===== config.mk =====
export PLATFORM = asap7
export DESIGN_NAME = vga_sync_decoder
export DESIGN_NICKNAME = d
export VERILOG_FILES = /design/src/rtl/vga_params_pkg.sv /design/src/rtl/sync_edge_detector.sv /design/src/rtl/vga_sync_decoder.sv
export SDC_FILE = /design/constraint.sdc
export NUM_CORES = 1
export LEC_CHECK = 0
export BUFFER_PORTS_ARGS = -buffer_cell BUFx2_ASAP7_75t_R
export CAP_MARGIN = 20
export CELL_PAD_IN_SITES_DETAIL_PLACEMENT = 0
export CELL_PAD_IN_SITES_GLOBAL_PLACEMENT = 1
export CORE_AREA = 1 1 13.4 9.9
export CORNER = BC
export DETAILED_ROUTE_END_ITERATION = 6
export DIE_AREA = 0 0 14.4 10.9
export HOLD_SLACK_MARGIN = 8.0
export MAX_ROUTING_LAYER = M5
export PLACE_DENSITY = 0.73
export SYNTH_ARGS = -nofsm -noshare
export SYNTH_HDL_FRONTEND = slang
export SYNTH_SLANG_ARGS = --single-unit

===== constraint.sdc =====
# times in ps, capacitances in fF
create_clock -name clk -period 260 [get_ports clk]
set_input_delay 13 -clock clk [delete_from_list [all_inputs] [get_ports clk]]
set_output_delay 13 -clock clk [all_outputs]
set_load 2 [all_outputs]

===== src/rtl/vga_params_pkg.sv =====
// vga_params: timing constants and decoder FSM encoding shared by the VGA
// timing generator (vga_sync) and the sync decoder (vga_sync_decoder).
// Default figures describe 640x480@60 with a 100 MHz system clock and a
// 25 MHz pixel rate (DIV = 4).
package vga_params;

    localparam int DEF_H_DISPLAY = 640;
    localparam int DEF_H_FP      = 16;
    localparam int DEF_H_SYNC    = 96;
    localparam int DEF_H_BP      = 48;
    localparam int DEF_V_DISPLAY = 480;
    localparam int DEF_V_FP      = 10;
    localparam int DEF_V_SYNC    = 2;
    localparam int DEF_V_BP      = 33;
    localparam int DEF_DIV       = 4;

    // Line/frame totals and the counter value at which the active area starts.
    // Counters run from the start of the sync pulse, so sync and back porch
    // come first.
    localparam int DEF_H_TOTAL = DEF_H_DISPLAY + DEF_H_FP + DEF_H_SYNC + DEF_H_BP;
    localparam int DEF_V_TOTAL = DEF_V_DISPLAY + DEF_V_FP + DEF_V_SYNC + DEF_V_BP;
    localparam int DEF_H_ACT   = DEF_H_SYNC + DEF_H_BP;
    localparam int DEF_V_ACT   = DEF_V_SYNC + DEF_V_BP;

    typedef enum logic [1:0] {
        SEARCH  = 2'd0,
        H_ALIGN = 2'd1,
        V_ALIGN = 2'd2,
        LOCKED  = 2'd3
    } dec_state_t;

endpackage


===== src/rtl/sync_edge_detector.sv =====
// sync_edge_detector: brings an asynchronous active-low sync signal into the
// clk domain through a two-flop synchronizer and flags its falling edge.
//   clk     in  system clock
//   reset   in  asynchronous active-low reset
//   sync_in in  raw sync input (idle high)
//   fall    out one-clk pulse, two clocks after the input falls
module sync_edge_detector (
    input  logic clk,
    input  logic reset,
    input  logic sync_in,
    output logic fall
);

    logic meta_p0;
    logic stable_p1;
    logic stable_p2;

    // Flops preset high so that an idle (high) sync line never produces a
    // spurious edge on reset release.
    always_ff @(posedge clk or negedge reset) begin
        if (!reset) begin
            meta_p0   <= 1'b1;
            stable_p1 <= 1'b1;
            stable_p2 <= 1'b1;
        end else begin
            meta_p0   <= sync_in;
            stable_p1 <= meta_p0;
            stable_p2 <= stable_p1;
        end
    end

    assign fall = stable_p2 & ~stable_p1;

endmodule


===== src/rtl/vga_sync_decoder.sv =====
// vga_sync_decoder: recovers pixel timing from external hsync/vsync, locks
// onto the raster and reports the current active-area pixel.
//   clk, reset            system clock, asynchronous active-low reset
//   hsync, vsync          active-low syncs from the timing source
//   err_clr               one-clk pulse clearing h_err / v_err
//   pixel_x, pixel_y      active-area coordinate (0 outside the active area)
//   video_on              locked and inside the active area
//   p_tick                recovered pixel tick, one clk every DIV clk
//   locked                FSM is in LOCKED
//   frame_start           one clk with the first active pixel (0,0) of a frame
//   h_err, v_err          sticky line / frame length errors raised while locked
module vga_sync_decoder
    import vga_params::*;
#(
    parameter int H_DISPLAY = DEF_H_DISPLAY,
    parameter int H_FP      = DEF_H_FP,
    parameter int H_SYNC    = DEF_H_SYNC,
    parameter int H_BP      = DEF_H_BP,
    parameter int V_DISPLAY = DEF_V_DISPLAY,
    parameter int V_FP      = DEF_V_FP,
    parameter int V_SYNC    = DEF_V_SYNC,
    parameter int V_BP      = DEF_V_BP,
    parameter int DIV       = DEF_DIV
) (
    input  logic       clk,
    input  logic       reset,
    input  logic       hsync,
    input  logic       vsync,
    input  logic       err_clr,
    output logic [9:0] pixel_x,
    output logic [9:0] pixel_y,
    output logic       video_on,
    output logic       p_tick,
    output logic       locked,
    output logic       frame_start,
    output logic       h_err,
    output logic       v_err
);

    localparam int H_TOTAL = H_DISPLAY + H_FP + H_SYNC + H_BP;
    localparam int V_TOTAL = V_DISPLAY + V_FP + V_SYNC + V_BP;
    localparam int DIV_W   = (DIV > 1) ? $clog2(DIV) : 1;

    localparam logic [9:0]       H_LAST    = 10'(H_TOTAL - 1);
    localparam logic [9:0]       V_LAST    = 10'(V_TOTAL - 1);
    localparam logic [9:0]       H_ACT     = 10'(H_SYNC + H_BP);
    localparam logic [9:0]       H_ACT_END = 10'(H_SYNC + H_BP + H_DISPLAY - 1);
    localparam logic [9:0]       V_ACT     = 10'(V_SYNC + V_BP);
    localparam logic [9:0]       V_ACT_END = 10'(V_SYNC + V_BP + V_DISPLAY - 1);
    localparam logic [DIV_W-1:0] DIV_LAST  = DIV_W'(DIV - 1);

    logic             h_fall;
    logic             v_fall;
    logic [DIV_W-1:0] div_p0;
    logic [9:0]       h_cnt_p0;
    logic [9:0]       v_cnt_p0;
    dec_state_t       state;
    dec_state_t       state_nx;
    logic             good_seen;
    logic             good_seen_nx;
    logic             set_h;
    logic             set_v;
    logic             line_good;
    logic             line_bad;
    logic             h_wrap;
    logic             frame_bad;
    logic             in_active;
    logic             is_locked;

    sync_edge_detector u_hsync_edge (
        .clk    (clk),
        .reset  (reset),
        .sync_in(hsync),
        .fall   (h_fall)
    );

    sync_edge_detector u_vsync_edge (
        .clk    (clk),
        .reset  (reset),
        .sync_in(vsync),
        .fall   (v_fall)
    );

    // ---- stage p0: pixel divider and raster counters ----
    // An hsync fall re-phases the divider so the tick lands on the pixel
    // boundary of the source; in steady state it coincides with a tick anyway.
    always_ff @(posedge clk or negedge reset) begin
        if (!reset) begin
            div_p0 <= '0;
        end else if (h_fall || div_p0 == DIV_LAST) begin
            div_p0 <= '0;
        end else begin
            div_p0 <= div_p0 + DIV_W'(1);
        end
    end

    assign p_tick = (div_p0 == DIV_LAST);

    // Rows advance at the start of the active part of the line, so a row
    // number is stable for every active pixel of that row.
    always_ff @(posedge clk or negedge reset) begin
        if (!reset) begin
            h_cnt_p0 <= '0;
            v_cnt_p0 <= '0;
        end else begin
            if (h_fall) begin
                h_cnt_p0 <= '0;
            end else if (p_tick) begin
                h_cnt_p0 <= (h_cnt_p0 == H_LAST) ? 10'd0 : h_cnt_p0 + 10'd1;
            end
            if (v_fall) begin
                v_cnt_p0 <= '0;
            end else if (p_tick && !h_fall && h_cnt_p0 == H_ACT - 10'd1) begin
                v_cnt_p0 <= (v_cnt_p0 == V_LAST) ? 10'd0 : v_cnt_p0 + 10'd1;
            end
        end
    end

    // Line/frame qualification. A wrap is the tick where the next hsync fall
    // should have arrived but did not.
    assign line_good = h_fall && (h_cnt_p0 == H_LAST);
    assign line_bad  = h_fall && (h_cnt_p0 != H_LAST);
    assign h_wrap    = p_tick && !h_fall && (h_cnt_p0 == H_LAST);
    assign frame_bad = v_fall && !(v_cnt_p0 == V_LAST || v_cnt_p0 == 10'd0);

    // ---- lock FSM ----
    always_ff @(posedge clk or negedge reset) begin
        if (!reset) begin
            state     <= SEARCH;
            good_seen <= 1'b0;
            h_err     <= 1'b0;
            v_err     <= 1'b0;
        end else begin
            state     <= state_nx;
            good_seen <= good_seen_nx;
            // A new error in the same clock as err_clr survives.
            if (set_h) begin
                h_err <= 1'b1;
            end else if (err_clr) begin
                h_err <= 1'b0;
            end
            if (set_v) begin
                v_err <= 1'b1;
            end else if (err_clr) begin
                v_err <= 1'b0;
            end
        end
    end

    always_comb begin
        state_nx     = state;
        good_seen_nx = good_seen;
        set_h        = 1'b0;
        set_v        = 1'b0;
        unique case (state)
            SEARCH: begin
                // The first edge only establishes line phase; its length is unknown.
                if (h_fall) begin
                    state_nx     = H_ALIGN;
                    good_seen_nx = 1'b0;
                end
            end
            H_ALIGN: begin
                if (line_bad || h_wrap) begin
                    good_seen_nx = 1'b0;
                end else if (line_good) begin
                    if (good_seen) begin
                        state_nx     = V_ALIGN;
                        good_seen_nx = 1'b0;
                    end else begin
                        good_seen_nx = 1'b1;
                    end
                end
            end
            V_ALIGN: begin
                if (line_bad || h_wrap) begin
                    state_nx     = H_ALIGN;
                    good_seen_nx = 1'b0;
                end else if (v_fall) begin
                    state_nx = LOCKED;
                end
            end
            LOCKED: begin
                if (line_bad || h_wrap) begin
                    state_nx = SEARCH;
                    set_h    = 1'b1;
                end
                if (frame_bad) begin
                    state_nx = SEARCH;
                    set_v    = 1'b1;
                end
            end
            default: begin
                state_nx = SEARCH;
            end
        endcase
    end

    assign is_locked = (state == LOCKED);
    assign locked    = is_locked;
    assign in_active = (h_cnt_p0 >= H_ACT) && (h_cnt_p0 <= H_ACT_END) &&
                       (v_cnt_p0 >= V_ACT) && (v_cnt_p0 <= V_ACT_END);

    // ---- stage p1: registered pixel outputs ----
    // frame_start marks the first clock of pixel (0,0), i.e. the clock right
    // after the tick that moved the counters there (divider back at 0).
    always_ff @(posedge clk or negedge reset) begin
        if (!reset) begin
            pixel_x     <= '0;
            pixel_y     <= '0;
            video_on    <= 1'b0;
            frame_start <= 1'b0;
        end else begin
            video_on    <= is_locked && in_active;
            pixel_x     <= (is_locked && in_active) ? h_cnt_p0 - H_ACT : 10'd0;
            pixel_y     <= (is_locked && in_active) ? v_cnt_p0 - V_ACT : 10'd0;
            frame_start <= is_locked && in_active && (h_cnt_p0 == H_ACT) &&
                           (v_cnt_p0 == V_ACT) && (div_p0 == '0);
        end
    end

endmodule


==> metrics.txt, run 1 <==
fillers=559; vias in the first global route=2,395; Yosys top cell by area=DFFASRHQNx1; Max Slew Vio Count=0; row cnt=32; Post-Synthesis Cells=287; top cells by area, synth=DFFASRHQNx1, AND2x2, INVx1; critical hold path startpoint=hsync; Multi-input gate area=between 15 and 20 um2; fraction of the mapped netlist area in adder cells=0%; final net count=387; Crit Path Max Fanout=7; Layout Skew=3.798 ps; n_diodes=0; Max Fclk=4396 MHz; Core ar.=106.8 um2; # DRC=0; share of cells above drive strength 1=34.73%; top-count cell post-synth=DFFASRHQNx1; Seq/Total Area, Yosys=between 40 and 50%; # port buffers=29; CTS Buffer Depth=2; crit path DAT=between 200 and 300 ps; Area growth syn-to-layout=17.19%; setup_tns=0 ps; xor/xnor share of the synthesized area=5.707%; endpoints failing setup=0; power per cell area=9944 nW/um2; Final Hold Vio Count=0; Simple-Gate Fraction of Synth Area=around a quarter; via count=2,691; first drt pass iteration count=3; VDD IR-drop max=~3200 uV; M3 WL=about 300 um; FF/Latch Area=approximately 20 um2; RSZ-0062 raised after global routing=false; WL final=around 720 um; Synth top area share=48.56%; Reg clk slew, reported paths=23 ps; share of synthesized registers carrying an async set or reset=100.0%; Pwr Total=491.2 uW; dominant synthesized flop cell=DFFASRHQNx1; final worst-path cycle share=87.48%; Post-CTS Resized=0; max cap viols=0; RD Place Congestion=0.5874; clock period minus worst slack=227.5 ps; CP Launch Point=h_cnt_p0[0]; combinational family with the most area after synthesis=simple AND/OR/NAND/NOR gates; fin util=46.23%; WP data required=292 ps; worst-margin pin slew=around 110 ps; clk sinks=54; Yosys warning count=1; GR Util All Layers=between 7 and 8%; Compound-Gate Fraction of Synth Area=between 10% and 20%; Die H=10.90 um; gr ovfl total=0; CTS H-tree depth=2; Routed WL per cell=1.606 um; CP Class=reg2reg; Leak=24.24 nW; Critical Path Source Type=flip-flop; postcts setup bufs=0; syn_area_per_cell=0.1469 um2; width of the die=about 14 um; antenna viol nets, final=0; Clock Latency Late Sink=46 ps; DR vias/cell=approximately 6; first-pass GRT wire length=1.178 mm; FF+latch count, synth=54; I/O pin count=31; DR iter-0 viols=45; Slew headroom=66.37%; Post-DP HPWL=516.4 um; root buffer cell=BUFx4; critical path endpoint category=flip-flop; pin count of the biggest net entering global routing=32; Yosys cell types=36; CTS tree=built; synthesized area=42.15 um2; outcome=completed; WL M2=336 um; wire length on M4=67 um; HP Class=in2reg; CTS Buf Count=5; worst r2r src=h_cnt_p0[0]; Initial Utilization=~39%; full die area=between 150 and 200 um2; most frequent cells after synthesis=DFFASRHQNx1, INVx1, AND2x2
power breakdown:
| group | total, mW | internal (mW) | switching, mW |
|---|---|---|---|
| sequential | 0.224 | 0.208 | 0.0158 |
| clock | 0.184 | 0.0784 | 0.106 |
| combinational | 0.0831 | 0.0396 | 0.0435 |
cells by family after synthesis:
logic type | Yosys count
buffers and inverters | 66
xor gates and xnor gates | 15
DFF | 54
and+or+nand+nor | 105
other | 2
AOI/OAI and AO/OA | 45
critical path, cell delays in order (launching register included):
cell	delay (ps)
DFFASRHQNx1	56
OR4x2	45
OR5x1	53
OR3x1	27
AOI21x1	12
AO21x2	19
stage by stage:
| stage | instance area, um2 | setup WS (ps) | instances | hold slack (ps) |
|---|---|---|---|---|
| detailed placement | 47.22 | 37.04 | 422 | 14.12 |
| global route | 49.40 | 28.68 | 447 | 10.89 |
| global placement | 47.22 | 39.20 | 422 | 14.13 |
| floorplan | 44.47 | 49.58 | 340 | -12.79 |
| finish | 49.40 | 32.54 | 447 | 12.01 |
| CTS | 49.40 | 34.09 | 447 | 10.55 |
routing by layer:
metal  share of wire, %  global-route usage, %  vias up
M7                    0                      -        -
M6                    0                      -        0
M5                  1.5                  1.235        0
M4                  9.3                  2.233       15
M3                   42                  9.682      144
M2                   47                  15.20     1462
M1                    -                      -     1070
path summary, 6_finish.rpt:
check                                              end  slack, ps  depth (start not counted)
worst max-delay path                          state[1]         33                          5
worst min-delay path              u_hsync_edge.meta_p0         12                          5
worst max register to register                state[1]         33                          5
worst min register to register  u_vsync_edge.stable_p1         31                          1
max in group asynchronous                  h_cnt_p0[7]        202                          5
min in group asynchronous                  v_cnt_p0[0]         16                          5
layout make-up:
| cell class | count | share of cell area, % |
|---|---|---|
| multi-input combinational | 165 | 35.83 |
| tie | 55 | 4.870 |
| clock buffer | 6 | 1.505 |
| tap | 64 | 3.778 |
| timing repair buffer | 52 | 7.851 |
| clock inverter | 2 | 0.3837 |
| inverter | 49 | 4.339 |
| sequential | 54 | 41.44 |
registers in the layout, summed over array words and instances (netlist names), 2 cells and up:
register and count:
v_cnt_p0 10, div_p0 2, pixel_x 10, h_cnt_p0 10
state 2, pixel_y 9
cells in the final DEF (no fill, tap or decap):
cell type	Yosys	routed
OR4x1	5	5
INVx5	0	1
AND5x1	7	7
AO22x1	1	1
AOI221x1	1	1
OAI21x1	1	1
AOI21x1	6	6
TIELOx1	1	1
AO32x1	3	3
INVx4	0	1
AND4x1	4	4
OA21x2	14	14
DFFASRHQNx1	54	54
OA211x2	2	2
AO21x1	8	8
NOR2x1	11	11
BUFx4	0	5
BUFx3	2	6
AND2x4	3	3
AO21x2	3	3
OR4x2	1	1
AND4x2	1	1
NAND2x1	15	15
AND2x2	25	25
OR3x1	11	11
AO211x2	1	1
OR2x2	7	7
AOI211x1	2	2
AND5x2	1	1
TIEHIx1	1	54
INVx1	49	49
XOR2x2	7	7
XNOR2x2	8	8
OR5x1	5	5
AND3x1	9	9
BUFx2	10	46
OAI22x1	3	3
BUFx12	0	1
what timing repair did:
item | 4_1_cts | 5_1_grt
hold endpoints to repair | 36 | 0
setup endpoints to repair | 0 | 0
hold buffers | 17 | 0
(Power assumes the default switching activity.)
==> run 2, diff against run 1 <==
==> config.mk (replaced) <==
export PLATFORM = asap7
export DESIGN_NAME = vga_sync_decoder
export DESIGN_NICKNAME = d
export VERILOG_FILES = /design/src/rtl/vga_params_pkg.sv /design/src/rtl/sync_edge_detector.sv /design/src/rtl/vga_sync_decoder.sv
export SDC_FILE = /design/constraint.sdc
export NUM_CORES = 1
export LEC_CHECK = 0
export ABC_AREA = 1
export CAP_MARGIN = 20
export CELL_PAD_IN_SITES_DETAIL_PLACEMENT = 0
export CELL_PAD_IN_SITES_GLOBAL_PLACEMENT = 1
export CORE_AREA = 1 1 13.6 10.1
export CORNER = BC
export DETAILED_ROUTE_END_ITERATION = 6
export DIE_AREA = 0 0 14.6 11.1
export DONT_BUFFER_PORTS = 1
export HOLD_SLACK_MARGIN = 8.0
export MAX_ROUTING_LAYER = M5
export PLACE_DENSITY = 0.7
export SYNTH_ARGS = -nofsm -noshare
export SYNTH_HDL_FRONTEND = slang
export SYNTH_SLANG_ARGS = --single-unit
==> run 2 against run 1 <==
Global-route usage grew 0.55 points. Die area up 3.2%. Utilization shrank 1.4 points. Highest routed layer unchanged. Clock skew fell by 1.0 ps. Routed wire length grew 9.1%. Worst setup slack lost 3.2 ps. Sequential cell count unchanged. Count of clock-buffer cells in the layout is the same. Sequential share of layout area fell by 0.52 points.
==> metrics.txt, run 2 <==
outcome=completed; FF-to-FF path depth=8 (+3); GR Util All Layers=8.021% (+0.55 points); commonest cells after routing, fill and taps aside=INVx1, DFFASRHQNx1, TIEHIx1; Yosys cell types=34 (-5.6%); DR vias/cell=6.096 (+1.3%); Routed WL per cell=1.702 um (+6.0%); CTS tree=built; RD Place Congestion=0.6378 (+8.6%); final net count=399 (+3.1%); syn_area_per_cell=0.1385 um2 (-5.7%); width of the die=14.60 um (+1.4%); most frequent cells after synthesis=INVx1, DFFASRHQNx1, NOR2x1; dominant synthesized flop cell=DFFASRHQNx1; via count=2,804 (+4.2%); Max Fclk=4336 MHz (-1.4%); worst r2r src=h_cnt_p0[4]; critical hold path startpoint=hsync; WL M2=377 um (+12%); Reg clk slew, reported paths=22 ps (about the same); Slew headroom=42.11% (-24 points); synthesized area=43.62 um2 (+3.5%); number of cells on the worst hold path=5 (unchanged); vias in the first global route=2,636 (+10%); antenna viol nets, final=0 (unchanged); hold_ws=12.49 ps (+0.4868 ps); Final Instance Area=50.02 um2 (+1.3%); placed cell areas=47.87 um2 (+1.4%); endpoints failing setup=0 (unchanged); worst-margin pin slew=185.3 ps (+77.64 ps); Die H=11.10 um (+1.8%); fillers=593 (+6.1%); power per cell area=13,800 nW/um2 (+39%); worst setup margin=29.39 ps (-3.155 ps); first-pass GRT wire length=1.283 mm (+8.9%); setup_tns=0 ps (unchanged); Seq/Total Area, Yosys=46.93% (-1.6 points); CP Class=reg2reg; Yosys top cell by area=DFFASRHQNx1; M3 WL=329 um (+8.9%); # DRC=0 (unchanged); Yosys warning count=1 (unchanged); share of synthesized registers carrying an async set or reset=100.0% (unchanged); Layout Skew=2.795 ps (-1.003 ps); Crit Path Max Fanout=13 (+6); FF/Latch Area=20.47 um2 (unchanged); Worst R2R End=pixel_x[8]; root buffer cell=BUFx4; Pwr Total=690.3 uW (+41%); Initial Utilization=39.08% (-0.37 points); first drt pass iteration count=3 (unchanged); crit path DAT=262 ps (+3 ps); max cap viols=0 (unchanged); critical path endpoint category=flip-flop; Post-Synthesis Cells=315 (+9.8%); clk sinks=54 (unchanged); row cnt=33 (+3.1%); Area growth syn-to-layout=14.67%; CTS Buffer Depth=2 (unchanged); gr ovfl total=0 (unchanged); WP data required=292 ps (about the same); # port buffers=0 (-100%); Post-DP HPWL=599.2 um (+16%); Core ar.=111.6 um2 (+4.5%); Final Hold Vio Count=0 (unchanged); pin count of the biggest net entering global routing=55 (+72%); CTS H-tree depth=2 (unchanged); wire length on M4=63 um (-6.0%); HP Class=in2reg; Post-CTS Resized=0 (unchanged); top-count cell post-synth=INVx1; Multi-input gate area=19.60 um2 (+11%); Max Slew Vio Count=0 (unchanged); Clock Latency Late Sink=44 ps (about the same); FF+latch count, synth=54 (unchanged); most common cell after layout, fill and taps aside=INVx1; Largest regs=h_cnt_p0 x10, pixel_x x10, v_cnt_p0 x10; WL final=783 um (+9.1%); CTS Buf Count=5 (unchanged); Worst Setup Slack post-DPL=32.99 ps (-4.045 ps); n_diodes=0 (unchanged); Leak=22.19 nW (-8.4%); DR iter-0 viols=49 (+8.9%); hold path endpoint=u_hsync_edge.meta_p0; Reg2Reg Setup Slack=29 ps (-3 ps); RSZ-0062 raised after global routing=false; final worst-path cycle share=88.70% (+1.2 points); clock period minus worst slack=230.6 ps (+3.156 ps); Synth top area share=46.93% (-1.6 points); VDD IR-drop max=4173 uV (+32%); I/O pin count=31 (unchanged); top cells by area, synth=DFFASRHQNx1, NOR2x1, INVx1; full die area=162.1 um2 (+3.2%); share of cells above drive strength 1=17.01% (-18 points); Critical Path Source Type=flip-flop
## run 2: changes by cell type after synthesis, moves of 9 or more
cell,before,now
AND2x2,25,9
OR3x1,11,1
INVx1,49,64
NOR2x1,11,36
NAND2x1,15,30
AO21x1,8,20
AOI21x1,6,17
OAI21x1,1,10
## run 2: cell type report
cell class | instances | share of cell area (%)
clock buffer | 6 | 1.486
multi-input combinational | 188 | 39.17
timing repair buffer | 23 | 3.614
sequential | 54 | 40.92
tie | 55 | 4.809
clock inverter | 1 | 0.2040
tap | 66 | 3.847
inverter | 67 | 5.946
## run 2: worst max-delay path by stage
stage	start	slack, ps	to
after CTS	h_cnt_p0[4]	30	pixel_x[8]
final	h_cnt_p0[4]	29	pixel_x[8]
after global routing	h_cnt_p0[4]	24	pixel_x[8]
after floorplan	h_cnt_p0[0]	50	state[0]
after detailed placement	h_cnt_p0[4]	33	pixel_x[8]
after global placement	h_cnt_p0[4]	36	pixel_x[8]
## run 2: metrics by stage
stage / utilization [%] / cells
after floorplan: - / 368
after global placement: 42.88 / 435
after detailed placement: 42.88 / 435
after CTS: 44.81 / 460
after global routing: 44.81 / 460
final: 44.81 / 460
## run 2: worst max-delay path: stages, from the launching register on
cell,delay [ps]
DFFASRHQNx1,55
AND2x4,25
AO21x1,22
AND2x2,20
NAND2x1,14
AND3x4,25
NAND2x2,16
BUFx6f,25
AOI21x1,12
## run 2: metal layers
metal / share of wire [%] / track usage [%] / vias up
M7: 0 / - / -
M6: 0 / - / 0
M5: 1.4 / 1.116 / 0
M4: 8.0 / 2.243 / 16
M3: 42 / 10.73 / 120
M2: 48 / 16.22 / 1581
M1: - / - / 1087
## run 2: kinds of logic (layout without fill, tap and decap cells)
family                 count (synthesis)  in the layout  share of synthesized area [%]
AO/OA/AOI/OAI                         60             60                          14.97
AND/OR/NAND/NOR                      124            124                          28.48
buffers and inverters                 71             97                          7.955
XOR/XNOR                               4              4                          1.471
flip-flops                            54             54                          46.93
other                                  2             55                         0.2005
## run 2: what timing repair did
item | CTS | global route
hold buffers | 18 | 0
hold endpoints to repair | 58 | 0
setup buffers | 0 | 0
## run 2: report_power, final
group | total [mW] | switching [mW] | internal (mW)
Clock | 0.178 | 0.102 | 0.0759
Combinational | 0.256 | 0.160 | 0.0963
Sequential | 0.256 | 0.0295 | 0.227
Total | 0.690 | 0.291 | 0.399
==> run 3, diff against run 2 <==
--- a/config.mk
+++ b/config.mk
@@ -5,14 +5,13 @@
 export SDC_FILE = /design/constraint.sdc
 export NUM_CORES = 1
 export LEC_CHECK = 0
-export ABC_AREA = 1
 export CAP_MARGIN = 20
 export CELL_PAD_IN_SITES_DETAIL_PLACEMENT = 0
 export CELL_PAD_IN_SITES_GLOBAL_PLACEMENT = 1
-export CORE_AREA = 1 1 13.6 10.1
+export CORE_AREA = 1 1 13.4 9.9
 export CORNER = BC
 export DETAILED_ROUTE_END_ITERATION = 6
-export DIE_AREA = 0 0 14.6 11.1
+export DIE_AREA = 0 0 14.4 10.9
 export DONT_BUFFER_PORTS = 1
 export HOLD_SLACK_MARGIN = 8.0
 export MAX_ROUTING_LAYER = M5
==> run 3 against run 2 <==
Die area shrank 3.1%. Critical path depth is 3 lower. Fmax about the same. Clock power is 11% lower. Via count down 6.2%. Highest routed layer unchanged. Largest cell class unchanged.
==> metrics.txt, run 3 (same netlist as run 1, synthesis figures left out) <==
CP Cell Sequence=OR4x2 -> OR5x1 -> OR3x1 -> AOI21x1 -> AO21x2; Final Instance Area=47.33 um2 (-5.4%); Slew headroom=30.94% (-11 points); fillers=552 (-6.9%); Layout Skew=2.947 ps (+0.1523 ps); VDD IR-drop max=2568 uV (-38%); max cap viols=0 (unchanged); final net count=361 (-9.5%); fin util=44.30% (-0.52 points); CP Class=reg2reg; Initial Utilization=39.45% (+0.37 points); placed cell areas=45.20 um2 (-5.6%); CTS Buf Count=5 (unchanged); CTS tree=built; critical hold path startpoint=vsync; n_diodes=0 (unchanged); Core ar.=106.8 um2 (-4.3%); pin count of the biggest net entering global routing=55 (unchanged); Post-DP HPWL=533.4 um (-11%); RD Place Congestion=0.6079 (-4.7%); GR Util M3=9.895% (-0.83 points); commonest cells after routing, fill and taps aside=DFFASRHQNx1, TIEHIx1, INVx1; Largest stage delay, worst path=57 ps (+2 ps); share of cells above drive strength 1=29.97% (+13 points); row cnt=32 (-3.0%); Largest regs=h_cnt_p0 x10, pixel_x x10, v_cnt_p0 x10; Max Fclk=4337 MHz (about the same); postcts setup bufs=0 (unchanged); Worst Setup Slack post-DPL=35.33 ps (+2.335 ps); NetSw=160.4 uW (-45%); final worst-path cycle share=88.69% (about the same); via count=2,630 (-6.2%); Clock Latency Late Sink=44 ps (about the same); # port buffers=0 (unchanged); first-pass GRT wire length=1.206 mm (-6.0%); Final Hold Vio Count=0 (unchanged); critical path endpoint category=flip-flop; Area growth syn-to-layout=12.28%; hold_buf cts=18 (unchanged); GR Util All Layers=7.666% (-0.36 points); CTS Buffer Depth=2 (unchanged); # DRC=0 (unchanged); Routed WL per cell=1.732 um (+1.7%); WP data required=292 ps (about the same); GRT M4 Usage=2.082% (-0.16 points); endpoints failing setup=0 (unchanged); setup_tns=0 ps (unchanged); placed cell count=394 (-9.4%); Reg clk slew, reported paths=22 ps (about the same); combinational share of power=17.7% (-19 points); worst r2r src=h_cnt_p0[2]; final std cells w/o fill=421 (-8.5%); Pwr Total=462.3 uW (-33%); CP Launch Point=h_cnt_p0[2]; Clock power frac=34.2% (+8.5 points); Die H=10.90 um (-1.8%); worst setup margin=29.41 ps (+0.02630 ps); first drt pass iteration count=4 (+1); gr ovfl total=0 (unchanged); power per cell area=9767 nW/um2 (-29%); I/O pin count=31 (unchanged); DR vias/cell=6.247 (+2.5%); FF-to-FF path depth=5 (-3); root buffer cell=BUFx4; clk sinks=54 (unchanged); Switching Share=34.69% (-7.5 points); crit path max-delay cell type=DFFASRHQNx1; outcome=completed; Leak=22.41 nW (+0.97%); Max Slew Vio Count=0 (unchanged); HP Class=in2reg; Reg2Reg Setup Slack=29 ps (about the same); vias in the first global route=2,397 (-9.1%); Top Usage Layer GRT=M2; crit path DAT=263 ps (about the same); CTS H-tree depth=2 (unchanged); RSZ-0062 raised after global routing=false; antenna viol nets, final=0 (unchanged); DR iter-0 viols=71 (+45%); full die area=157.0 um2 (-3.1%); number of cells on the worst hold path=5 (unchanged); M2 usage=15.86% (-0.36 points); Pint=301.9 uW (-24%); hold_ws=12.36 ps (-0.1318 ps); width of the die=14.40 um (-1.4%); Crit Path Max Fanout=7 (-6); Post-CTS Resized=0 (unchanged); clock period minus worst slack=230.6 ps (-0.02630 ps); sequential power share=48.2% (+11 points); WL final=729 um (-6.9%); Critical Path Source Type=flip-flop; worst-margin pin slew=221.0 ps (+35.73 ps)
==> run 3: cell type report <==
type | count | area, um2 | share of cell area, %
multi-input cells | 165 | 17.70 | 37.40
tie cells | 55 | 2.406 | 5.083
clock inverters | 2 | 0.1604 | 0.3389
repair buffers | 26 | 1.997 | 4.221
clock buffers | 6 | 0.5832 | 1.232
inverters | 49 | 2.143 | 4.529
flip-flops and latches | 54 | 20.47 | 43.25
well taps | 64 | 1.866 | 3.943
==> run 3: worst paths after layout <==
check	to
min in group asynchronous	good_seen
setup / recovery	state[1]
setup reg to reg	state[1]
max in group asynchronous	u_vsync_edge.stable_p2
hold reg to reg	u_vsync_edge.stable_p1
hold / removal	u_vsync_edge.meta_p0
==> run 3: worst max-delay path, delay by kind of cell, from the launching register on <==
kind | cells | cell delay, ps
simple gates | 3 | 127
compound gates | 2 | 31
flops | 1 | 57
==> run 3: power groups by stage <==
| stage | Clock, mW | Combinational [mW] | Sequential (mW) |
|---|---|---|---|
| after floorplan | 0 | 0.0659 | 0.227 |
| after global placement | 0 | 0.0689 | 0.229 |
| after detailed placement | 0 | 0.0695 | 0.229 |
| after CTS | 0.162 | 0.0815 | 0.223 |
| after global routing | 0.171 | 0.0864 | 0.224 |
| final | 0.158 | 0.0817 | 0.223 |
==> run 3: per-layer routing <==
| layer | vias to the layer above | routed length, um |
|---|---|---|
| M7 | - | 0 |
| M4 | 15 | 64 |
| M6 | 0 | 0 |
| M1 | 1018 | - |
| M5 | 0 | 10 |
| M3 | 126 | 318 |
| M2 | 1471 | 335 |
